[src/rtl/sdh_tx_pkg.sv]
// Shared constants and types for the SDH transmit payload path.
// The STM-4 interleave is fixed at four AU-4s and must agree with the framer.
package sdh_tx_pkg;

    localparam int          SDH_NUM_AU4   = 4;
    localparam logic [7:0]  SDH_FILL_BYTE = 8'hFF;
    localparam int          SDH_UF_W      = 16;

    typedef logic [1:0] slot_t;

    // Slots wrap naturally because the type is exactly two bits wide.
    function automatic slot_t slot_next(input slot_t s);
        return s + 2'd1;
    endfunction

endpackage

[src/rtl/tx_sched_uf_cnt.sv]
// Saturating event counter with a synchronous clear.
// A clear that coincides with an event keeps that event, so the count restarts at one.
module tx_sched_uf_cnt #(
    parameter int W = 16
) (
    input  logic         sdh_clk,
    input  logic         rst_n,
    input  logic         clr_i,
    input  logic         inc_i,
    output logic [W-1:0] cnt_o
);

    logic [W-1:0] cnt_q;
    logic [W-1:0] cnt_d;

    always_comb begin
        cnt_d = cnt_q;
        if (clr_i) begin
            cnt_d = {{(W-1){1'b0}}, inc_i};
        end else if (inc_i && (cnt_q != {W{1'b1}})) begin
            cnt_d = cnt_q + W'(1);
        end
    end

    always_ff @(posedge sdh_clk or negedge rst_n) begin
        if (!rst_n) begin
            cnt_q <= '0;
        end else begin
            cnt_q <= cnt_d;
        end
    end

    assign cnt_o = cnt_q;

endmodule

[src/rtl/tx_payload_sched.sv]
// Round-robin payload scheduler between four FWFT tributary FIFOs and the STM-4 framer.
// Each request slot reads one channel; empty or disabled channels are replaced by a fill byte.
module tx_payload_sched
    import sdh_tx_pkg::*;
#(
    parameter int         NUM_CH    = SDH_NUM_AU4,
    parameter logic [7:0] FILL_BYTE = SDH_FILL_BYTE,
    parameter int         UF_W      = SDH_UF_W
) (
    input  logic                   sdh_clk,
    input  logic                   rst_n,
    input  logic                   sdh_tx_din_req,
    input  logic                   start_of_frame,
    input  logic [NUM_CH-1:0]      ch_en,
    input  logic [NUM_CH-1:0]      ch_empty,
    input  logic [8*NUM_CH-1:0]    ch_data,
    output logic [NUM_CH-1:0]      ch_rd,
    output logic [7:0]             sdh_tx_din,
    input  logic                   uf_clr,
    output logic [NUM_CH*UF_W-1:0] uf_cnt,
    output logic [NUM_CH-1:0]      uf_frame
);

    logic              req_q;
    slot_t             slot_q, slot_d;
    slot_t             cur_slot;
    logic [7:0]        din_q, din_d;
    logic [NUM_CH-1:0] acc_q, acc_d;
    logic [NUM_CH-1:0] frame_q, frame_d;
    logic [NUM_CH-1:0] rd_vec;
    logic [NUM_CH-1:0] uf_vec;
    logic [7:0]        head_byte;

    // A request rising edge marks the first payload byte of a row, always channel 0.
    always_comb begin
        cur_slot = (sdh_tx_din_req && !req_q) ? slot_t'(0) : slot_q;
        slot_d   = slot_q;
        if (sdh_tx_din_req) begin
            slot_d = slot_next(cur_slot);
        end
    end

    always_comb begin
        rd_vec = '0;
        uf_vec = '0;
        if (sdh_tx_din_req && ch_en[cur_slot]) begin
            if (ch_empty[cur_slot]) begin
                uf_vec[cur_slot] = 1'b1;
            end else begin
                rd_vec[cur_slot] = 1'b1;
            end
        end
    end

    assign head_byte = ch_data[{cur_slot, 3'b000} +: 8];

    always_comb begin
        din_d   = (|rd_vec) ? head_byte : FILL_BYTE;
        acc_d   = acc_q | uf_vec;
        frame_d = frame_q;
        // Underflows in the frame-pulse cycle belong to the frame that is closing.
        if (start_of_frame) begin
            frame_d = acc_q | uf_vec;
            acc_d   = '0;
        end
    end

    always_ff @(posedge sdh_clk or negedge rst_n) begin
        if (!rst_n) begin
            req_q   <= 1'b0;
            slot_q  <= '0;
            din_q   <= FILL_BYTE;
            acc_q   <= '0;
            frame_q <= '0;
        end else begin
            req_q   <= sdh_tx_din_req;
            slot_q  <= slot_d;
            din_q   <= din_d;
            acc_q   <= acc_d;
            frame_q <= frame_d;
        end
    end

    // The read strobe is combinational, so it is gated to keep the FIFOs untouched in reset.
    assign ch_rd      = rd_vec & {NUM_CH{rst_n}};
    assign sdh_tx_din = din_q;
    assign uf_frame   = frame_q;

    for (genvar g = 0; g < NUM_CH; g++) begin : g_uf
        tx_sched_uf_cnt #(
            .W(UF_W)
        ) u_uf_cnt (
            .sdh_clk(sdh_clk),
            .rst_n  (rst_n),
            .clr_i  (uf_clr),
            .inc_i  (uf_vec[g]),
            .cnt_o  (uf_cnt[UF_W*g +: UF_W])
        );
    end

endmodule

[config.mk]
export PLATFORM = ihp-sg13g2
export DESIGN_NAME = tx_payload_sched
export DESIGN_NICKNAME = d
export VERILOG_FILES = /design/src/rtl/sdh_tx_pkg.sv /design/src/rtl/tx_sched_uf_cnt.sv /design/src/rtl/tx_payload_sched.sv
export SDC_FILE = /design/constraint.sdc
export NUM_CORES = 1
export LEC_CHECK = 0
export BUFFER_PORTS_ARGS = -buffer_cell sg13g2_buf_4
export CORE_MARGIN = 35
export CORE_UTILIZATION = 30
export CTS_CLUSTER_DIAMETER = 40
export DETAILED_ROUTE_END_ITERATION = 7
export GPL_ROUTABILITY_DRIVEN = 0
export PLACE_DENSITY = 0.49
export SKIP_LAST_GASP = 1
export SYNTH_ARGS = -nofsm -noshare
export SYNTH_HDL_FRONTEND = slang
export SYNTH_HIERARCHICAL = 1
export SYNTH_SLANG_ARGS = --single-unit
[constraint.sdc]
create_clock -name sdh_clk -period 2.1 [get_ports sdh_clk]
set_input_delay 0.105 -clock sdh_clk [delete_from_list [all_inputs] [get_ports sdh_clk]]
set_output_delay 0.105 -clock sdh_clk [all_outputs]
set_load 0.01 [all_outputs]
[ihp-sg13g2_excerpts/config.mk]
# Excerpt of ihp-sg13g2/config.mk
# A value set with ?= is a default, which the design's own settings replace.
export DONT_USE_CELLS += \
sg13g2_lgcp_1 \
sg13g2_sighold \
sg13g2_slgcp_1 \
sg13g2_dfrbp_2
export IO_PLACER_V ?= Metal2
export IO_PLACER_H ?= Metal3
export CORE_MARGIN ?= 17.5
export PLACE_DENSITY ?= 0.65
export MIN_ROUTING_LAYER    ?= Metal2
export MAX_ROUTING_LAYER    ?= Metal5
[ihp-sg13g2_excerpts/tech.lef]
# Excerpt of ihp-sg13g2/lef/sg13g2_tech.lef
LAYER Metal2
  TYPE ROUTING ;
  DIRECTION VERTICAL ;
  PITCH 0.48 ;
  WIDTH 0.20 ;
END Metal2
LAYER Metal3
  TYPE ROUTING ;
  DIRECTION HORIZONTAL ;
  PITCH 0.42 ;
  WIDTH 0.20 ;
END Metal3
LAYER Metal4
  TYPE ROUTING ;
  DIRECTION VERTICAL ;
  PITCH 0.48 ;
  WIDTH 0.20 ;
END Metal4
LAYER Metal5
  TYPE ROUTING ;
  DIRECTION HORIZONTAL ;
  PITCH 0.42 ;
  WIDTH 0.20 ;
END Metal5
# Excerpt of ihp-sg13g2/lef/sg13g2_stdcell.lef
SITE CoreSite
  CLASS CORE ;
  SIZE 0.48 BY 3.78 ;
END CoreSite
[ihp-sg13g2_excerpts/setRC.tcl]
# Excerpt of ihp-sg13g2/setRC.tcl
# Resistance in kohm and capacitance in pF, per um of wire. Final timing uses extracted values instead.
set_layer_rc -layer Metal2 -resistance 2.53519E-03 -capacitance 1.69121E-04
set_layer_rc -layer Metal3 -resistance 1.54329E-03 -capacitance 1.82832E-04
set_layer_rc -layer Metal4 -resistance 6.31424E-04 -capacitance 1.66454E-04
set_layer_rc -layer Metal5 -resistance 6.84051E-04 -capacitance 8.57431E-05
set_wire_rc -signal -resistance 2.07259E-03 -capacitance 1.73072E-04
set_wire_rc -clock -resistance 2.48603E-03 -capacitance 1.44812E-04
[ihp-sg13g2_excerpts/cells.lib]
/* Excerpt of the cell library that the flow read, with its values unchanged. It holds, for a
   selection of cell families, the type with the most total area after synthesis (run 1). It also
   covers part of the worst setup path after layout (run 1). Delay tables are given for some arcs of
   that path. Of an arc's conditions, only those that set its delay on the path are kept. The other
   tables are samples, cut to their first index points. Everything else is left out. */
/* ihp-sg13g2/lib/sg13g2_stdcell_typ_1p20V_25C.lib */
library (sg13g2_stdcell_typ_1p20V_25C) {
  delay_model : table_lookup;
  capacitive_load_unit (1,pf);
  leakage_power_unit : "1pW";
  time_unit : "1ns";
  voltage_unit : "1V";
  nom_temperature : 25;
  nom_voltage : 1.2;
  operating_conditions (sg13g2_stdcell_typ_1p20V_25C) {
    process : 1;
    temperature : 25;
    voltage : 1.2;
  }
  lu_table_template (TIMING_DELAY_7x7ds1) {
    variable_1 : input_net_transition;
    variable_2 : total_output_net_capacitance;
  }
  power_lut_template (passive_POWER_7x1ds1) {
    variable_1 : input_transition_time;
  }
  cell (sg13g2_a221oi_1) {
    area : 14.5152;
    pin (Y) {
      direction : "output";
      function : "!((A1*A2)+(B1*B2)+C1)";
      timing () {
        related_pin : "B1";
        timing_sense : negative_unate;
        timing_type : combinational;
        when : "(A1 * !A2 * B2 * !C1)";
        cell_fall (TIMING_DELAY_7x7ds1) {
          index_1 ("0.0186, 0.0966, 0.174, 0.3294, 0.6408, 1.263, 2.5074");
          index_2 ("0.001, 0.0234, 0.039, 0.0648, 0.108, 0.18, 0.3");
          values ( \
            "0.0456987, 0.140543, 0.204977, 0.311165, 0.488858, 0.783945, 1.27583", \
            "0.0772352, 0.182867, 0.247744, 0.354006, 0.531577, 0.826971, 1.31864", \
            "0.0973099, 0.22022, 0.288454, 0.39594, 0.573366, 0.868583, 1.36089", \
            "0.125271, 0.279726, 0.35872, 0.474954, 0.656384, 0.951571, 1.4426", \
            "0.164035, 0.369101, 0.468489, 0.607673, 0.810948, 1.11896, 1.61198", \
            "0.214233, 0.495308, 0.626451, 0.807252, 1.05676, 1.41303, 1.94152", \
            "0.276867, 0.662791, 0.844992, 1.08689, 1.41815, 1.86809, 2.49803" \
          );
        }
      }
    }
    pin (A1) {
      direction : "input";
      capacitance : 0.00296655;
    }
    pin (A2) {
      direction : "input";
      capacitance : 0.00300247;
    }
    pin (B1) {
      direction : "input";
      capacitance : 0.00292453;
    }
    pin (B2) {
      direction : "input";
      capacitance : 0.00302059;
    }
    pin (C1) {
      direction : "input";
      capacitance : 0.0028559;
    }
  }
  cell (sg13g2_dfrbpq_1) {
    area : 48.9888;
    cell_leakage_power : 510.516;
    pin (Q) {
      direction : "output";
      function : "IQ";
    }
    pin (CLK) {
      direction : "input";
      capacitance : 0.00276968;
      internal_power () {
        rise_power (passive_POWER_7x1ds1) {
          index_1 ("0.0186, 0.0966");
          values ( \
            "0.0110468, 0.0106605" \
          );
        }
      }
    }
    pin (D) {
      direction : "input";
      capacitance : 0.00141962;
    }
    pin (RESET_B) {
      direction : "input";
      capacitance : 0.00508666;
    }
    ff (IQ,IQN) {
      clear : "RESET_B'";
      clocked_on : "CLK";
      next_state : "D";
    }
  }
  cell (sg13g2_inv_1) {
    area : 5.4432;
    cell_leakage_power : 63.0032;
    pin (Y) {
      direction : "output";
      function : "!(A)";
      timing () {
        related_pin : "A";
        timing_sense : negative_unate;
        timing_type : combinational;
        cell_rise (TIMING_DELAY_7x7ds1) {
          index_1 ("0.0186, 0.0966, 0.174, 0.3294, 0.6408, 1.263, 2.5074");
          index_2 ("0.001, 0.0234, 0.039, 0.0648, 0.108, 0.18, 0.3");
          values ( \
            "0.0205647, 0.0848969, 0.128137, 0.199515, 0.318905, 0.518173, 0.849492", \
            "0.0398334, 0.127379, 0.172342, 0.243951, 0.363448, 0.563548, 0.894211", \
            "0.0494593, 0.16103, 0.211237, 0.285953, 0.405855, 0.604919, 0.93662", \
            "0.06145, 0.213087, 0.276414, 0.363301, 0.491278, 0.693125, 1.02497", \
            "0.0755205, 0.288689, 0.374069, 0.487653, 0.64212, 0.86334, 1.20383", \
            "0.0904964, 0.386189, 0.508826, 0.663145, 0.869187, 1.1435, 1.52963", \
            "0.103076, 0.507299, 0.680755, 0.904929, 1.19043, 1.56201, 2.05537" \
          );
        }
      }
    }
    pin (A) {
      direction : "input";
      capacitance : 0.00286745;
    }
  }
  cell (sg13g2_mux2_1) {
    area : 18.144;
    cell_leakage_power : 246.339;
    pin (X) {
      direction : "output";
      function : "(!S*A0)+(S*A1)";
    }
    pin (A0) {
      direction : "input";
      capacitance : 0.00278055;
    }
    pin (A1) {
      direction : "input";
      capacitance : 0.00288461;
    }
    pin (S) {
      direction : "input";
      capacitance : 0.00505031;
    }
  }
  cell (sg13g2_nand3_1) {
    area : 9.072;
    cell_leakage_power : 87.1848;
    pin (Y) {
      direction : "output";
      function : "!(A*B*C)";
    }
    pin (A) {
      direction : "input";
      capacitance : 0.00287977;
    }
    pin (B) {
      direction : "input";
      capacitance : 0.00300949;
    }
    pin (C) {
      direction : "input";
      capacitance : 0.00297917;
    }
  }
  cell (sg13g2_nor2_1) {
    area : 7.2576;
    cell_leakage_power : 82.9235;
    pin (Y) {
      direction : "output";
      function : "!(A+B)";
    }
    pin (A) {
      direction : "input";
      capacitance : 0.00304068;
    }
    pin (B) {
      direction : "input";
      capacitance : 0.00291906;
    }
  }
  cell (sg13g2_o21ai_1) {
    area : 9.072;
    pin (Y) {
      direction : "output";
      function : "!((A1+A2)*B1)";
      timing () {
        related_pin : "A2";
        timing_sense : negative_unate;
        timing_type : combinational;
        cell_rise (TIMING_DELAY_7x7ds1) {
          index_1 ("0.0186, 0.0966, 0.174, 0.3294, 0.6408, 1.263, 2.5074");
          index_2 ("0.001, 0.0234, 0.039, 0.0648, 0.108, 0.18, 0.3");
          values ( \
            "0.0584838, 0.216364, 0.323736, 0.501108, 0.797254, 1.29094, 2.11355", \
            "0.0878974, 0.251992, 0.359716, 0.537206, 0.834034, 1.32767, 2.1505", \
            "0.108542, 0.286795, 0.394957, 0.572486, 0.869307, 1.3633, 2.186", \
            "0.138326, 0.351492, 0.466028, 0.646014, 0.942668, 1.43697, 2.25916", \
            "0.182284, 0.454787, 0.590403, 0.787454, 1.09313, 1.58775, 2.4096", \
            "0.246029, 0.602823, 0.773941, 1.01491, 1.36082, 1.8818, 2.7062", \
            "0.341258, 0.812032, 1.03885, 1.34698, 1.78162, 2.39048, 3.28783" \
          );
        }
      }
    }
    pin (A1) {
      direction : "input";
      capacitance : 0.00337155;
    }
    pin (A2) {
      direction : "input";
      capacitance : 0.0033406;
    }
    pin (B1) {
      direction : "input";
      capacitance : 0.00320963;
    }
  }
}
# Word level (Yosys, flattened, before mapping)
# Index checks and enable logic that the tools add are counted.
dict set report totals {
  elab_cells 57
  input_bits 45
  ff_bits 83
  out_inout_bits 80
}
dict set report op_classes {
  n_eq_ne 4
  reduce_logical 13
  n_shift 1
  bitwise_logic 2
  magnitude_cmp 2
  n_mux 21
  n_addsub 5
}
# op count
set op_table {}
lappend op_table {{$mux 16} 8}
lappend op_table {{$add 16x1->16 const B} 4}
lappend op_table {{$ne 16x16->1 const B} 4}
lappend op_table {{$shiftx 32x6->8} 1}
lappend op_table {{$mux 4} 5}
lappend op_table {{$mux 8} 1}
lappend op_table {{$reduce_bool 2->1} 4}
lappend op_table {{$logic_and 1x1->1} 7}
lappend op_table {{$and 4x4->4} 1}
lappend op_table {{$bmux 1 s2} 2}
lappend op_table {{$or 4x4->4} 1}
lappend op_table {{$reduce_or 4->1} 1}
lappend op_table {{$lt 2x3->1 const B} 1}
lappend op_table {{$mux 1} 3}
lappend op_table {{$add 2x1->2 const B} 1}
lappend op_table {{$demux 1 s2} 1}
lappend op_table {{$ge 2x1->1 const B} 1}
lappend op_table {{$mux 2} 1}
lappend op_table {{$logic_not 1->1} 1}

# Logic depth before layout (Yosys ltp)
# Gate-level depths: netlist (run 1).
dict set report depth {
  ltp_word 12
  ltp_mapped 10
  depth_no_buf 9
}

# Modules after synthesis
# The synthesis (run 1) kept the hierarchy.
# module cells_each seq_area_each_um2 instances area_each_um2
set by_module_without_submodules {}
lappend by_module_without_submodules {tx_sched_uf_cnt 95 783.8 4 1562.2}
lappend by_module_without_submodules {tx_payload_sched 131 930.8 1 2044.5}

# Worst setup path before layout (run 1)
# No wires, ideal clock.
dict set report synth_path {
  path_type {register to register}
  from {register slot_q[0]}
  to {register g_uf[3].u_uf_cnt.cnt_q[13]}
  setup_time_ns 0.122
  period_less_slack_ns 1.699
  setup_slack_ns 0.401
  path_stages_with_launch 11
  path_buffers 1
  required_time_ns 1.978
  t_arrival_ns 1.577
  cell_sequence {dfrbpq_1 buf_2 nand3b_1 a21o_1 and3_1 or4_1 inv_1 nand4_1 nor4_2 and3_1 mux2_1}
}
dict set report synth_via {
  elab_chain_len 9
  elab_cells_between_ends 15
  cone_classes {2 x order compare; 9 x mux; 4 x reduce/logical}
}
# item line
set synth_lines {}
lappend synth_lines {{start: declaration} tx_payload_sched.sv:25} ;# slot_t slot_q, slot_d;
lappend synth_lines {{start signal: assignment} tx_payload_sched.sv:77} ;# slot_q <= slot_d;
lappend synth_lines {{$mux 2 (*)} tx_payload_sched.sv:36} ;# cur_slot = (sdh_tx_din_req && !req_q) ? slot_t'(0) : slot_q;
lappend synth_lines {{$lt 2x3->1 (not written as such) or $ge 2x1->1 (tied branches)} tx_payload_sched.sv:48} ;# uf_vec[cur_slot] = 1'b1;
lappend synth_lines {{$logic_and 1x1->1 (not written as such)} tx_payload_sched.sv:48}
lappend synth_lines {{$mux 1 (not written as such)} tx_payload_sched.sv:48}
lappend synth_lines {{$demux 1 s2} tx_payload_sched.sv:48}
lappend synth_lines {{$mux 4} tx_payload_sched.sv:47} ;# if (ch_empty[cur_slot]) begin
lappend synth_lines {{$mux 4 (*)} tx_payload_sched.sv:46} ;# if (sdh_tx_din_req && ch_en[cur_slot]) begin
lappend synth_lines {{net uf_vec[3]} tx_payload_sched.sv:31} ;# logic [NUM_CH-1:0] uf_vec;
lappend synth_lines {{$logic_and 1x1->1 (*)} tx_sched_uf_cnt.sv:20} ;# end else if (inc_i && (cnt_q != {W{1'b1}})) begin
lappend synth_lines {{$reduce_bool 2->1 (no line) (*)} n/a}
lappend synth_lines {{end signal: assignment} tx_sched_uf_cnt.sv:29} ;# cnt_q <= cnt_d;
lappend synth_lines {{end: declaration} tx_sched_uf_cnt.sv:13} ;# logic [W-1:0] cnt_q;
# Mark *: on every way through the listed nets, which the timed path passes. The rest lies on a longest branch. The select of a mux whose other input is x is not followed.
# A chain may end at the register's enable or synchronous reset.

# Worst setup path after layout (run 1)
# Same ends and word-level chain as after synthesis.

# Use of the excerpt's cells after synthesis (run 1)
# lib_cell count total_area_um2
set synth_cell_usage {}
lappend synth_cell_usage {dfrbpq_1 83 4066.1}
lappend synth_cell_usage {mux2_1 37 671.3}
lappend synth_cell_usage {nor2_1 67 486.3}
lappend synth_cell_usage {nand3_1 32 290.3}
lappend synth_cell_usage {inv_1 48 261.3}
lappend synth_cell_usage {o21ai_1 21 190.5}
lappend synth_cell_usage {a221oi_1 5 72.6}
lappend synth_cell_usage {{types not in the excerpt (24)} 218 2255.0}
lappend synth_cell_usage {{all cells} 511 8293.3}

# Cell delays on the worst setup path of the routed design (run 1)
# Loads are pin plus wire capacitance. Wire resistance can move a delay away from a plain table lookup.
dict set report layout_launch {
  path_type {register to register}
  launch_clk_at_ns 0.2915
}
# lib_cell arc edges input_wire_delay_ns input_transition_ns fanout load_pF arc_delay_ns out_arrival_ns
set layout_path_arcs {}
lappend layout_path_arcs {dfrbpq_1 CLK->Q rise->rise 0.0000 0.0290 6 0.0241 0.2285 0.5200}
lappend layout_path_arcs {buf_1 A->X rise->rise 0.0001 0.1038 7 0.0265 0.1596 0.6797}
lappend layout_path_arcs {nand2_1 A->Y rise->fall 0.0003 0.1141 2 0.0096 0.1008 0.7808}
lappend layout_path_arcs {o21ai_1 A2->Y fall->rise 0.0000 0.0786 1 0.0036 0.0996 0.8804}
lappend layout_path_arcs {a221oi_1 B1->Y rise->fall 0.0000 0.0785 3 0.0123 0.1218 1.0022}
lappend layout_path_arcs {or4_1 C->X fall->fall 0.0001 0.1199 3 0.0178 0.2638 1.2661}
lappend layout_path_arcs {inv_1 A->Y fall->rise 0.0004 0.0920 6 0.0253 0.1302 1.3967}
lappend layout_path_arcs {nand4_1 D->Y rise->fall 0.0004 0.1142 2 0.0108 0.1925 1.5897}
lappend layout_path_arcs {nor4_2 C->Y fall->rise 0.0001 0.1593 4 0.0158 0.2199 1.8097}
lappend layout_path_arcs {and3_1 C->X rise->rise 0.0002 0.1970 2 0.0107 0.1910 2.0010}
lappend layout_path_arcs {mux2_1 S->X rise->fall 0.0001 0.0614 1 0.0024 0.1612 2.1622}
dict set report layout_capture {
  t_arrival_ns 2.1622
  required_time_ns 2.2898
  setup_slack_ns 0.1276
}

==> out/results.tsv, run 1 <==
stage	metric	value	unit
detailed_routing	drt_iter0_markers	187	
sta	setup_violations	0	
sta	finalClockSkew	0.01992	ns
cts	cts_buffers	17	
synth	synth.top_cell.area_share	49.03	%
synth	synth_area_leader_cell	dfrbpq_1	
cts	cts_tree	done	
synth	postSynthCellCount	511	
cts	post-cts-setup-buffer-count	0	
pwr	ir_drop	0.01332	V
cts	cts.htree.levels	4	
worst_setup_path	cp_data_required_time	2.29	ns
layout	multi_input_area	3808	sq um
grt	grt-ovfl-total	0	
cts	clock_latency	0.31	ns
sta	slew_headroom	86.39	%
grt	grt_max_degree	17	
worst_setup_path	path_max_fanout	7	
worst_setup_path	critPathMaxStageDelay	0.26	ns
placed_design	dpl.hpwl	16710	um
pwr	power.leakage	1.061	uW
floorplan	ios	125	
floorplan	dieHeight	236.3	um
detailed_routing	vias_per_cell	5.975	
cts	root_buffer	buf_8	
worst_setup_path	cp-start-kind	flip-flop	
worst_setup_path	cp_slowest_cell	or4_1	
grt	grt_pass1_wl	30510	um
sta	max_freq	0.5070	GHz
layout	fin_cells	691	
worst_hold_path	hp-class	input pin to flip-flop	
synth	synth_nets	556	
sta	tns	0	ns
floorplan	die_w	236.3	um
layout	antennaDiodeCount	0	
layout	regArea	4066	sq um
grt	antenna_found_initial	0	
floorplan	dieArea	55820	sq um
sta	fin_crit	1.972	ns
detailed_routing	wl_per_cell	29.80	um
sta	fin_crit_sh	93.92	%
synth	ys_types	31	
grt	grt_pass1_vias	4310	
flow_run	maxCapViolations	0	
cts	cts_resized	0	
status	violations	fanout limit	
detailed_routing	vias	4129	
sta	fanout_violations	1	
worst_setup_path	path_class	flip-flop to flip-flop	
detailed_routing	drt_pass1_iterations	4	
floorplan	num_rows	43	
worst_setup_path	cp_top_family	simple AND/OR/NAND/NOR gates	
sta	finalHoldViolCount	0	
layout	final_layout_size_suffix_gt1_share	22.43	%
layout	n_fill_cell	1706	
synth	synth_seq_area_share	49.03	%
sta	rsz0062_at_grt	false	
placed_design	numPortBuffers	124	
detailed_routing	routed_wl	20600	um
floorplan	tap_cells	0	
floorplan	coreArea	26990	sq um
pwr	power_density	375.8	nW/um^2
synth	yosysWarnings	7	
synth	postSynthAreaPerCell	16.23	sq um
cts	postCtsHoldBufs	3	
status	status	finished, violations left	
worst_setup_path	path_cells	buf_1, nand2_1, o21ai_1, a221oi_1, or4_1, inv_1, nand4_1, nor4_2, and3_1, mux2_1	
placed_design	dp_cells	658	
worst_setup_path	end_kind	flip-flop	
cts	path_clk_slew	0.03	ns
cts	numClockSinks	83	
detailed_routing	antenna_left	0	
cts	cts-root-to-sink-buffers	2	
sta	holdWs	0.02376	ns
layout	syn2layout_area_growth	33.60	%
sta	worstMarginPinSlew	0.3414	ns
sta	slew_violations	0	
worst_setup_path	path_buf_inv	2	
detailed_routing	drc_errors	0	
synth	synth_area	8294	sq um
synth	synth_seq_cells	83	
floorplan	start_util	30.72	%
synth	synth.area.top_cells	dfrbpq_1 49%, mux2_1 8.1%, nor2_1 5.9%	
grt	grt_use_total	4.945	%
worst_setup_path	arrival	2.16	ns
layout	nets	725	
worst min-delay path: stages:
cell and delay [ns]:
buf_4 0.06, nand2_1 0.04, and3_1 0.08
per-layer routing:
metal | vias to the layer above | routed length [um] | global-route usage [%]
Metal5 | - | 0 | 0
Metal4 | 0 | 115 | 0
Metal3 | 25 | 9010 | 7.940
Metal2 | 1892 | 11470 | 12.28
Metal1 | 2212 | - | -
state kept, by name (all words and copies together), names as in the netlist:
signal	count
slot_q	2
sdh_tx_din	8
g_uf.u_uf_cnt/cnt_o	64
req_q	1
acc_q	4
uf_frame	4
placed cells by master (no fill, tap or decap):
| master | Yosys | final |
|---|---|---|
| buf_4 | 4 | 124 |
| and3_2 | 1 | 1 |
| a21o_1 | 1 | 1 |
| nand3_1 | 32 | 32 |
| dlygate4sd3_1 | 0 | 3 |
| nand3b_1 | 2 | 2 |
| nor3_1 | 21 | 21 |
| nor2b_1 | 33 | 33 |
| nand4_1 | 25 | 25 |
| dfrbpq_1 | 83 | 83 |
| a22oi_1 | 8 | 8 |
| nor2_1 | 67 | 67 |
| and3_1 | 16 | 16 |
| nor4_1 | 5 | 5 |
| a221oi_1 | 5 | 5 |
| buf_1 | 8 | 38 |
| nand2_1 | 26 | 26 |
| and2_1 | 4 | 4 |
| a21oi_1 | 28 | 28 |
| nor4_2 | 4 | 4 |
| o21ai_1 | 21 | 21 |
| nand2_2 | 4 | 4 |
| or4_1 | 6 | 6 |
| nor2b_2 | 1 | 1 |
| nor3_2 | 4 | 4 |
| mux2_1 | 37 | 37 |
| and4_1 | 7 | 7 |
| or2_1 | 5 | 5 |
| buf_8 | 1 | 1 |
| buf_16 | 0 | 16 |
| inv_1 | 48 | 61 |
| nand2b_1 | 2 | 2 |
power by group:
| group | switching (uW) | total [uW] | internal [uW] |
|---|---|---|---|
| combinational | 136 | 269 | 133 |
| clock | 539 | 1700 | 1160 |
| sequential | 17.1 | 2200 | 2180 |
cell families after synthesis:
kind of cell	after synthesis	share of synthesized area, %
simple gates	265	30.39
buf+inv	63	5.054
compound gates	63	7.435
flops	83	49.03
mux	37	8.095
worst paths after layout:
check / from / end / slack [ns] / cells past startpoint
worst max-delay path: slot_q[0]$_DFFE_PN0P_ / g_uf[3].u_uf_cnt/cnt_o[13]$_DFFE_PN0P_ / 0.13 / 10
worst min-delay path: ch_data[23] / sdh_tx_din[7]$_DFF_PN1_ / 0.02 / 3
worst max register to register: slot_q[0]$_DFFE_PN0P_ / g_uf[3].u_uf_cnt/cnt_o[13]$_DFFE_PN0P_ / 0.13 / 10
worst min register to register: acc_q[1]$_DFF_PN0_ / acc_q[1]$_DFF_PN0_ / 0.29 / 2
max in group asynchronous: rst_n / g_uf[2].u_uf_cnt/cnt_o[4]$_DFFE_PN0P_ / 1.04 / 5
min in group asynchronous: rst_n / sdh_tx_din[7]$_DFF_PN1_ / 0.38 / 2
synthesized netlist by cell type:
| cell | n |
|---|---|
| dfrbpq_1 | 83 |
| and3_1 | 16 |
| nor2_1 | 67 |
| buf_4 | 4 |
| or2_1 | 5 |
| nand2_1 | 26 |
| and4_1 | 7 |
| a221oi_1 | 5 |
| a21o_1 | 1 |
| inv_1 | 48 |
| nand3_1 | 32 |
| nor2b_2 | 1 |
| nand2b_1 | 2 |
| buf_1 | 8 |
| or4_1 | 6 |
| and2_1 | 4 |
| mux2_1 | 37 |
| buf_2 | 2 |
| a21oi_1 | 28 |
| buf_8 | 1 |
| nor4_2 | 4 |
| a22oi_1 | 8 |
| nand4_1 | 25 |
| and3_2 | 1 |
| nor3_1 | 21 |
| nor4_1 | 5 |
| nand2_2 | 4 |
| nor2b_1 | 33 |
| nand3b_1 | 2 |
| nor3_2 | 4 |
| o21ai_1 | 21 |
cell type report:
| class | count | share of cell area, % |
|---|---|---|
| clock inverter | 13 | 0.6386 |
| clock buffer | 17 | 6.763 |
| multi-input combinational | 365 | 34.37 |
| sequential | 83 | 36.70 |
| timing repair buffer | 165 | 19.17 |
| inverter | 48 | 2.358 |
through the flow:
stage / total power (uW) / instance area [sq um] / setup WS, ns / util, %
CTS: 4213 / 11080 / 0.1417 / 41.05
detailed placement: 2484 / 10210 / 0.1186 / 37.83
global route: 4306 / 11080 / 0.003436 / 41.05
global placement: 2481 / 10210 / 0.1683 / 37.83
finish: 4165 / 11080 / 0.1276 / 41.05
floorplan: 2341 / 8294 / 0.4010 / -
Note: power is estimated with default switching activity, not from simulation.
==> run 2, diff against run 1 <==
Settings changed: ABC_AREA set to 1, CTS_CLUSTER_DIAMETER 40 to 30, PLACE_DENSITY 0.49 to 0.48.
==> out/results.tsv, run 2 <==
stage	metric	value	unit
sta	fanout_violations	1	
sta	fin_crit	1.832	ns
synth	synth.area.top_cells	dfrbpq_1 47%, nand2_1 14%, nand3_1 7.4%	
sta	finalHoldViolCount	0	
floorplan	coreArea	28260	sq um
cts	cts-root-to-sink-buffers	2	
layout	final_layout_size_suffix_gt1_share	20.59	%
detailed_routing	routed_wl	22370	um
grt	grt_pass1_wl	34220	um
sta	setup_violations	0	
pwr	power_density	376.7	nW/um^2
sta	worstMarginPinSlew	0.2460	ns
sta	fin_ws	0.2679	ns
worst_hold_path	hp-class	input pin to flip-flop	
synth	synth.top_cell.area_share	46.90	%
floorplan	start_util	30.68	%
sta	slew_violations	0	
pwr	ir_drop	0.005253	V
synth	postSynthCellCount	653	
sta	finalClockSkew	0.006535	ns
placed_design	dp_cells	813	
synth	ys.flop_type	dfrbpq_1	
sta	fin_crit_sh	87.24	%
detailed_routing	drt_iter0_markers	161	
placed_design	dp_worst_setup_slack	0.2576	ns
cts	root_buffer	buf_8	
grt	grt-ovfl-total	0	
worst_setup_path	r2r_end	g_uf[0].u_uf_cnt/cnt_o[9]$_DFFE_PN0P_	
worst_setup_path	end_kind	flip-flop	
placed_design	dpl.hpwl	18550	um
layout	nets	879	
pwr	finalPower	4349	uW
layout	fin_area	11550	sq um
synth	synth_area	8671	sq um
flow_run	maxCapViolations	0	
detailed_routing	wl_per_cell	26.48	um
cts	cts_tree	done	
worst_setup_path	path_max_fanout	8	
floorplan	tap_cells	0	
cts	numClockSinks	83	
worst_hold_path	min-delay-start	ch_data[26]	
synth	synth_nets	698	
synth	synth_seq_area_share	46.90	%
detailed_routing	vias	4643	
layout	final_cell_mix	169 x nand2_1, 125 x buf_4, 97 x inv_1	
synth	ys_types	19	
grt	grt_max_degree	17	
layout	n_fill_cell	1798	
sta	max_freq	0.5458	GHz
synth	synth_common_cells	169 x nand2_1, 84 x inv_1, 83 x dfrbpq_1	
worst_hold_path	hold_depth	4	
cts	cts.htree.levels	4	
worst_setup_path	cp_data_required_time	2.28	ns
grt	antenna_found_initial	0	
floorplan	dieHeight	240.0	um
status	violations	fanout limit	
worst_setup_path	ff2ff_setup_slack	0.27	ns
sta	tns	0	ns
floorplan	die_w	240.0	um
detailed_routing	drc_errors	0	
synth	yosysWarnings	7	
cts	cts_buffers	17	
grt	grt_pass1_vias	4887	
sta	rsz0062_at_grt	false	
cts	post-cts-setup-buffer-count	0	
grt	grt_use_total	5.240	%
worst_setup_path	r2r-start	g_uf[0].u_uf_cnt/cnt_o[0]$_DFFE_PN0P_	
detailed_routing	antenna_left	0	
layout	largest_reg_flops	64	
layout	syn2layout_area_growth	33.17	%
detailed_routing	drt_pass1_iterations	4	
cts	clock_latency	0.30	ns
floorplan	dieArea	57600	sq um
layout	multi_input_area	3912	sq um
synth	synth_area_leader_cell	dfrbpq_1	
synth	postSynthAreaPerCell	13.28	sq um
detailed_routing	vias_per_cell	5.495	
placed_design	placed_cell_area	10690	sq um
worst_setup_path	r2r_cells	12	
pwr	power.leakage	1.111	uW
status	status	finished, violations left	
layout	antennaDiodeCount	0	
placed_design	numPortBuffers	124	
floorplan	num_rows	44	
worst_setup_path	arrival	2.01	ns
cts	path_clk_slew	0.03	ns
synth	synth_most_common_cell	nand2_1	
sta	slew_headroom	90.19	%
floorplan	ios	125	
worst_setup_path	cp-start-kind	flip-flop	
layout	regArea	4066	sq um
worst_setup_path	path_class	flip-flop to flip-flop	
layout	fin_cells	845	
synth	synth_seq_cells	83	
worst_hold_path	min_to	sdh_tx_din[2]$_DFF_PN1_	
layout	final_common_cell	nand2_1	
## run 2: area by class of cell
type	instances	share of cell area, %
clock buffers	17	6.490
clock inverters	13	0.6128
inverters	84	3.960
multi-input cells	461	33.88
flip-flops and latches	83	35.21
repair buffers	187	19.85
## run 2: cells by family (layout without fill, tap and decap cells)
logic type	count (synthesis)	in the layout	share of synthesized area (%)
compound gates	34	34	3.885
buf+inv	109	301	7.994
flops	83	83	46.90
simple gates	427	427	41.22
## run 2: worst max path at each step
stage                                           from                                     end  slack, ns  cells after the start
2_1_floorplan  g_uf[0].u_uf_cnt/cnt_o[0]$_DFFE_PN0P_  g_uf[0].u_uf_cnt/cnt_o[14]$_DFFE_PN0P_       0.50                     12
3_3_place_gp   g_uf[0].u_uf_cnt/cnt_o[0]$_DFFE_PN0P_  g_uf[0].u_uf_cnt/cnt_o[11]$_DFFE_PN0P_       0.33                     12
3_5_place_dp   g_uf[0].u_uf_cnt/cnt_o[0]$_DFFE_PN0P_   g_uf[0].u_uf_cnt/cnt_o[9]$_DFFE_PN0P_       0.26                     12
4_1_cts        g_uf[2].u_uf_cnt/cnt_o[0]$_DFFE_PN0P_   g_uf[2].u_uf_cnt/cnt_o[6]$_DFFE_PN0P_       0.24                     12
5_1_grt        g_uf[2].u_uf_cnt/cnt_o[1]$_DFFE_PN0P_   g_uf[2].u_uf_cnt/cnt_o[6]$_DFFE_PN0P_       0.01                     12
6_report       g_uf[0].u_uf_cnt/cnt_o[0]$_DFFE_PN0P_   g_uf[0].u_uf_cnt/cnt_o[9]$_DFFE_PN0P_       0.27                     12
## run 2: timing repair
action	in CTS	in global routing
hold buffers	2	0
endpoints found under the hold margin	6	0
gates resized for setup	0	0
## run 2: critical path, stage by stage, from the launching register on
cell      delay (ns)
dfrbpq_1        0.23
nand2_2         0.08
nor3_2          0.13
nand4_1         0.19
nor3_2          0.16
nand4_1         0.18
nor3_2          0.14
nand3_1         0.11
nand2_2         0.10
nand2_2         0.13
buf_2           0.15
nand2_1         0.05
nand2_1         0.06
## run 2: layer usage
layer,GRT usage [%],up-vias,wire length [um]
Metal1,-,2560,-
Metal2,13.19,2024,12650
Metal3,8.259,59,9550
Metal4,0,0,175
Metal5,0,-,0
## run 2: stage by stage
| stage | utilization [%] | hold WS [ns] |
|---|---|---|
| 2_1_floorplan | - | 0.1372 |
| 3_5_place_dp | 37.84 | 0.2258 |
| 3_3_place_gp | 37.84 | 0.2242 |
| 6_report | 40.86 | 0.02890 |
| 5_1_grt | 40.86 | 0.02434 |
| 4_1_cts | 40.86 | 0.01029 |
## run 2: power by group
| group | internal [uW] | switching (uW) |
|---|---|---|
| clock network | 1160 | 540 |
| logic | 170 | 219 |
| registers | 2220 | 36.9 |
| total | 3550 | 796 |
==> run 3, diff against run 2 <==
Settings changed: PLACE_DENSITY 0.48 to 0.56.
==> out/results.tsv, run 3 (synthesized netlist as in run 2, its figures left out) <==
stage	metric	value	unit
status	status	finished, violations left	
status	violations	fanout limit	
worst_setup_path	cp_data_required_time	2.29	ns
placed_design	placed_cell_area	10670	sq um
grt	antenna_found_initial	0	
layout	fin_area	11580	sq um
placed_design	dpl.hpwl	18350	um
layout	nets	884	
grt	grt_max_degree	17	
sta	finalHoldViolCount	0	
sta	tns	0	ns
layout	largest_reg_flops	64	
grt	grt-ovfl-total	0	
worst_hold_path	hp-class	input pin to flip-flop	
detailed_routing	drt_pass1_iterations	4	
floorplan	ios	125	
worst_hold_path	hold_depth	4	
worst_setup_path	r2r-start	g_uf[3].u_uf_cnt/cnt_o[0]$_DFFE_PN0P_	
layout	regArea	4066	sq um
worst_setup_path	path_class	flip-flop to flip-flop	
floorplan	dieArea	57600	sq um
detailed_routing	vias_per_cell	5.538	
cts	cts-root-to-sink-buffers	2	
detailed_routing	vias	4707	
detailed_routing	wl_per_cell	26.80	um
cts	cts.htree.levels	4	
sta	max_freq	0.5206	GHz
sta	slew_headroom	87.54	%
worst_setup_path	ff2ff_setup_slack	0.18	ns
placed_design	numPortBuffers	124	
worst_hold_path	min_to	sdh_tx_din[2]$_DFF_PN1_	
floorplan	dieHeight	240.0	um
cts	root_buffer	buf_8	
cts	cts_tree	done	
worst_setup_path	path_max_fanout	8	
sta	fin_crit	1.921	ns
detailed_routing	routed_wl	22780	um
grt	grt_pass1_wl	33760	um
detailed_routing	antenna_left	0	
worst_setup_path	r2r_end	g_uf[3].u_uf_cnt/cnt_o[7]$_DFFE_PN0P_	
sta	worstMarginPinSlew	0.3124	ns
cts	cts_buffers	17	
worst_setup_path	r2r_cells	13	
floorplan	die_w	240.0	um
worst_setup_path	cp-start-kind	flip-flop	
floorplan	tap_cells	0	
sta	finalClockSkew	0.004580	ns
sta	setup_violations	0	
layout	antennaDiodeCount	0	
floorplan	start_util	30.68	%
grt	grt_pass1_vias	4882	
sta	fin_crit_sh	91.48	%
sta	fanout_violations	1	
worst_setup_path	arrival	2.11	ns
grt	grt_use_total	5.227	%
layout	final_common_cell	nand2_1	
worst_setup_path	end_kind	flip-flop	
cts	numClockSinks	83	
floorplan	coreArea	28260	sq um
detailed_routing	drt_iter0_markers	145	
pwr	power_density	376.6	nW/um^2
flow_run	maxCapViolations	0	
layout	final_cell_mix	169 x nand2_1, 125 x buf_4, 97 x inv_1	
cts	clock_latency	0.30	ns
layout	syn2layout_area_growth	33.56	%
cts	path_clk_slew	0.03	ns
pwr	power.leakage	1.099	uW
layout	multi_input_area	3912	sq um
layout	n_fill_cell	1845	
worst_hold_path	min-delay-start	ch_data[26]	
floorplan	num_rows	44	
pwr	ir_drop	0.003102	V
detailed_routing	drc_errors	0	
sta	slew_violations	0	
layout	final_layout_size_suffix_gt1_share	20.35	%
-- run 3: cell count changes in the layout (fill, tap and decap cells not counted) --
cell and change:
buf_2 -1, buf_1 +6
-- run 3: layer usage --
layer | track usage, % | routed length (um)
Metal2 | 12.16 | 11650
Metal3 | 9.030 | 10810
Metal4 | 0 | 311
Metal5 | 0 | 0
-- run 3: worst max-delay path by stage --
stage / from / end / slack [ns]
finish: g_uf[3].u_uf_cnt/cnt_o[0]$_DFFE_PN0P_ / g_uf[3].u_uf_cnt/cnt_o[7]$_DFFE_PN0P_ / 0.18
floorplan: g_uf[0].u_uf_cnt/cnt_o[0]$_DFFE_PN0P_ / g_uf[0].u_uf_cnt/cnt_o[14]$_DFFE_PN0P_ / 0.50
detailed placement: g_uf[3].u_uf_cnt/cnt_o[0]$_DFFE_PN0P_ / g_uf[3].u_uf_cnt/cnt_o[2]$_DFFE_PN0P_ / 0.15
global placement: g_uf[3].u_uf_cnt/cnt_o[0]$_DFFE_PN0P_ / g_uf[3].u_uf_cnt/cnt_o[1]$_DFFE_PN0P_ / 0.17
global route: g_uf[3].u_uf_cnt/cnt_o[0]$_DFFE_PN0P_ / g_uf[3].u_uf_cnt/cnt_o[1]$_DFFE_PN0P_ / -0.008
CTS: g_uf[3].u_uf_cnt/cnt_o[0]$_DFFE_PN0P_ / g_uf[3].u_uf_cnt/cnt_o[2]$_DFFE_PN0P_ / 0.14
-- run 3: worst max-delay path: stages (launching register included) --
cell and delay (ns):
dfrbpq_1 0.24, nand2_2 0.09, nor3_2 0.13, nand4_1 0.21, nor3_2 0.19, nand4_1 0.16, buf_2 0.12, nor3_2 0.10
nand3_1 0.12, nand2_2 0.08, nand2_2 0.12, buf_2 0.15, nand2_1 0.05, nand2_1 0.04
-- run 3: layout make-up --
type                    count  area share, %
clock buffers              17          6.470
clock inverters            13         0.6110
inverters                  84          3.948
multi-input cells         461          33.78
flip-flops and latches     83          35.11
repair buffers            192          20.08
-- run 3: power breakdown --
| part | switching (uW) | internal, uW | total (uW) |
|---|---|---|---|
| registers | 38.2 | 2220 | 2260 |
| clock network | 541 | 1160 | 1700 |
| logic | 228 | 170 | 399 |
| total | 807 | 3550 | 4360 |
-- run 3: per-stage QoR --
| stage | total power (uW) | hold WS, ns | utilization, % | instances | setup WS [ns] |
|---|---|---|---|---|---|
| detailed placement | 2686 | 0.2255 | 37.74 | 810 | 0.1456 |
| floorplan | 2466 | 0.1372 | - | 653 | 0.4986 |
| global placement | 2686 | 0.2280 | 37.74 | 810 | 0.1660 |
| global route | 4519 | 0.02154 | 40.98 | 850 | -0.007551 |
| CTS | 4408 | 0.01972 | 40.76 | 842 | 0.1366 |
| finish | 4361 | 0.02650 | 40.98 | 850 | 0.1790 |
-- run 3: what timing repair did --
action / CTS / global route
setup buffers: 0 / 8
endpoints found under the setup margin: 0 / 17
hold buffers: 2 / 0
gates resized for setup: 0 / 1
endpoints found under the hold margin: 6 / 0
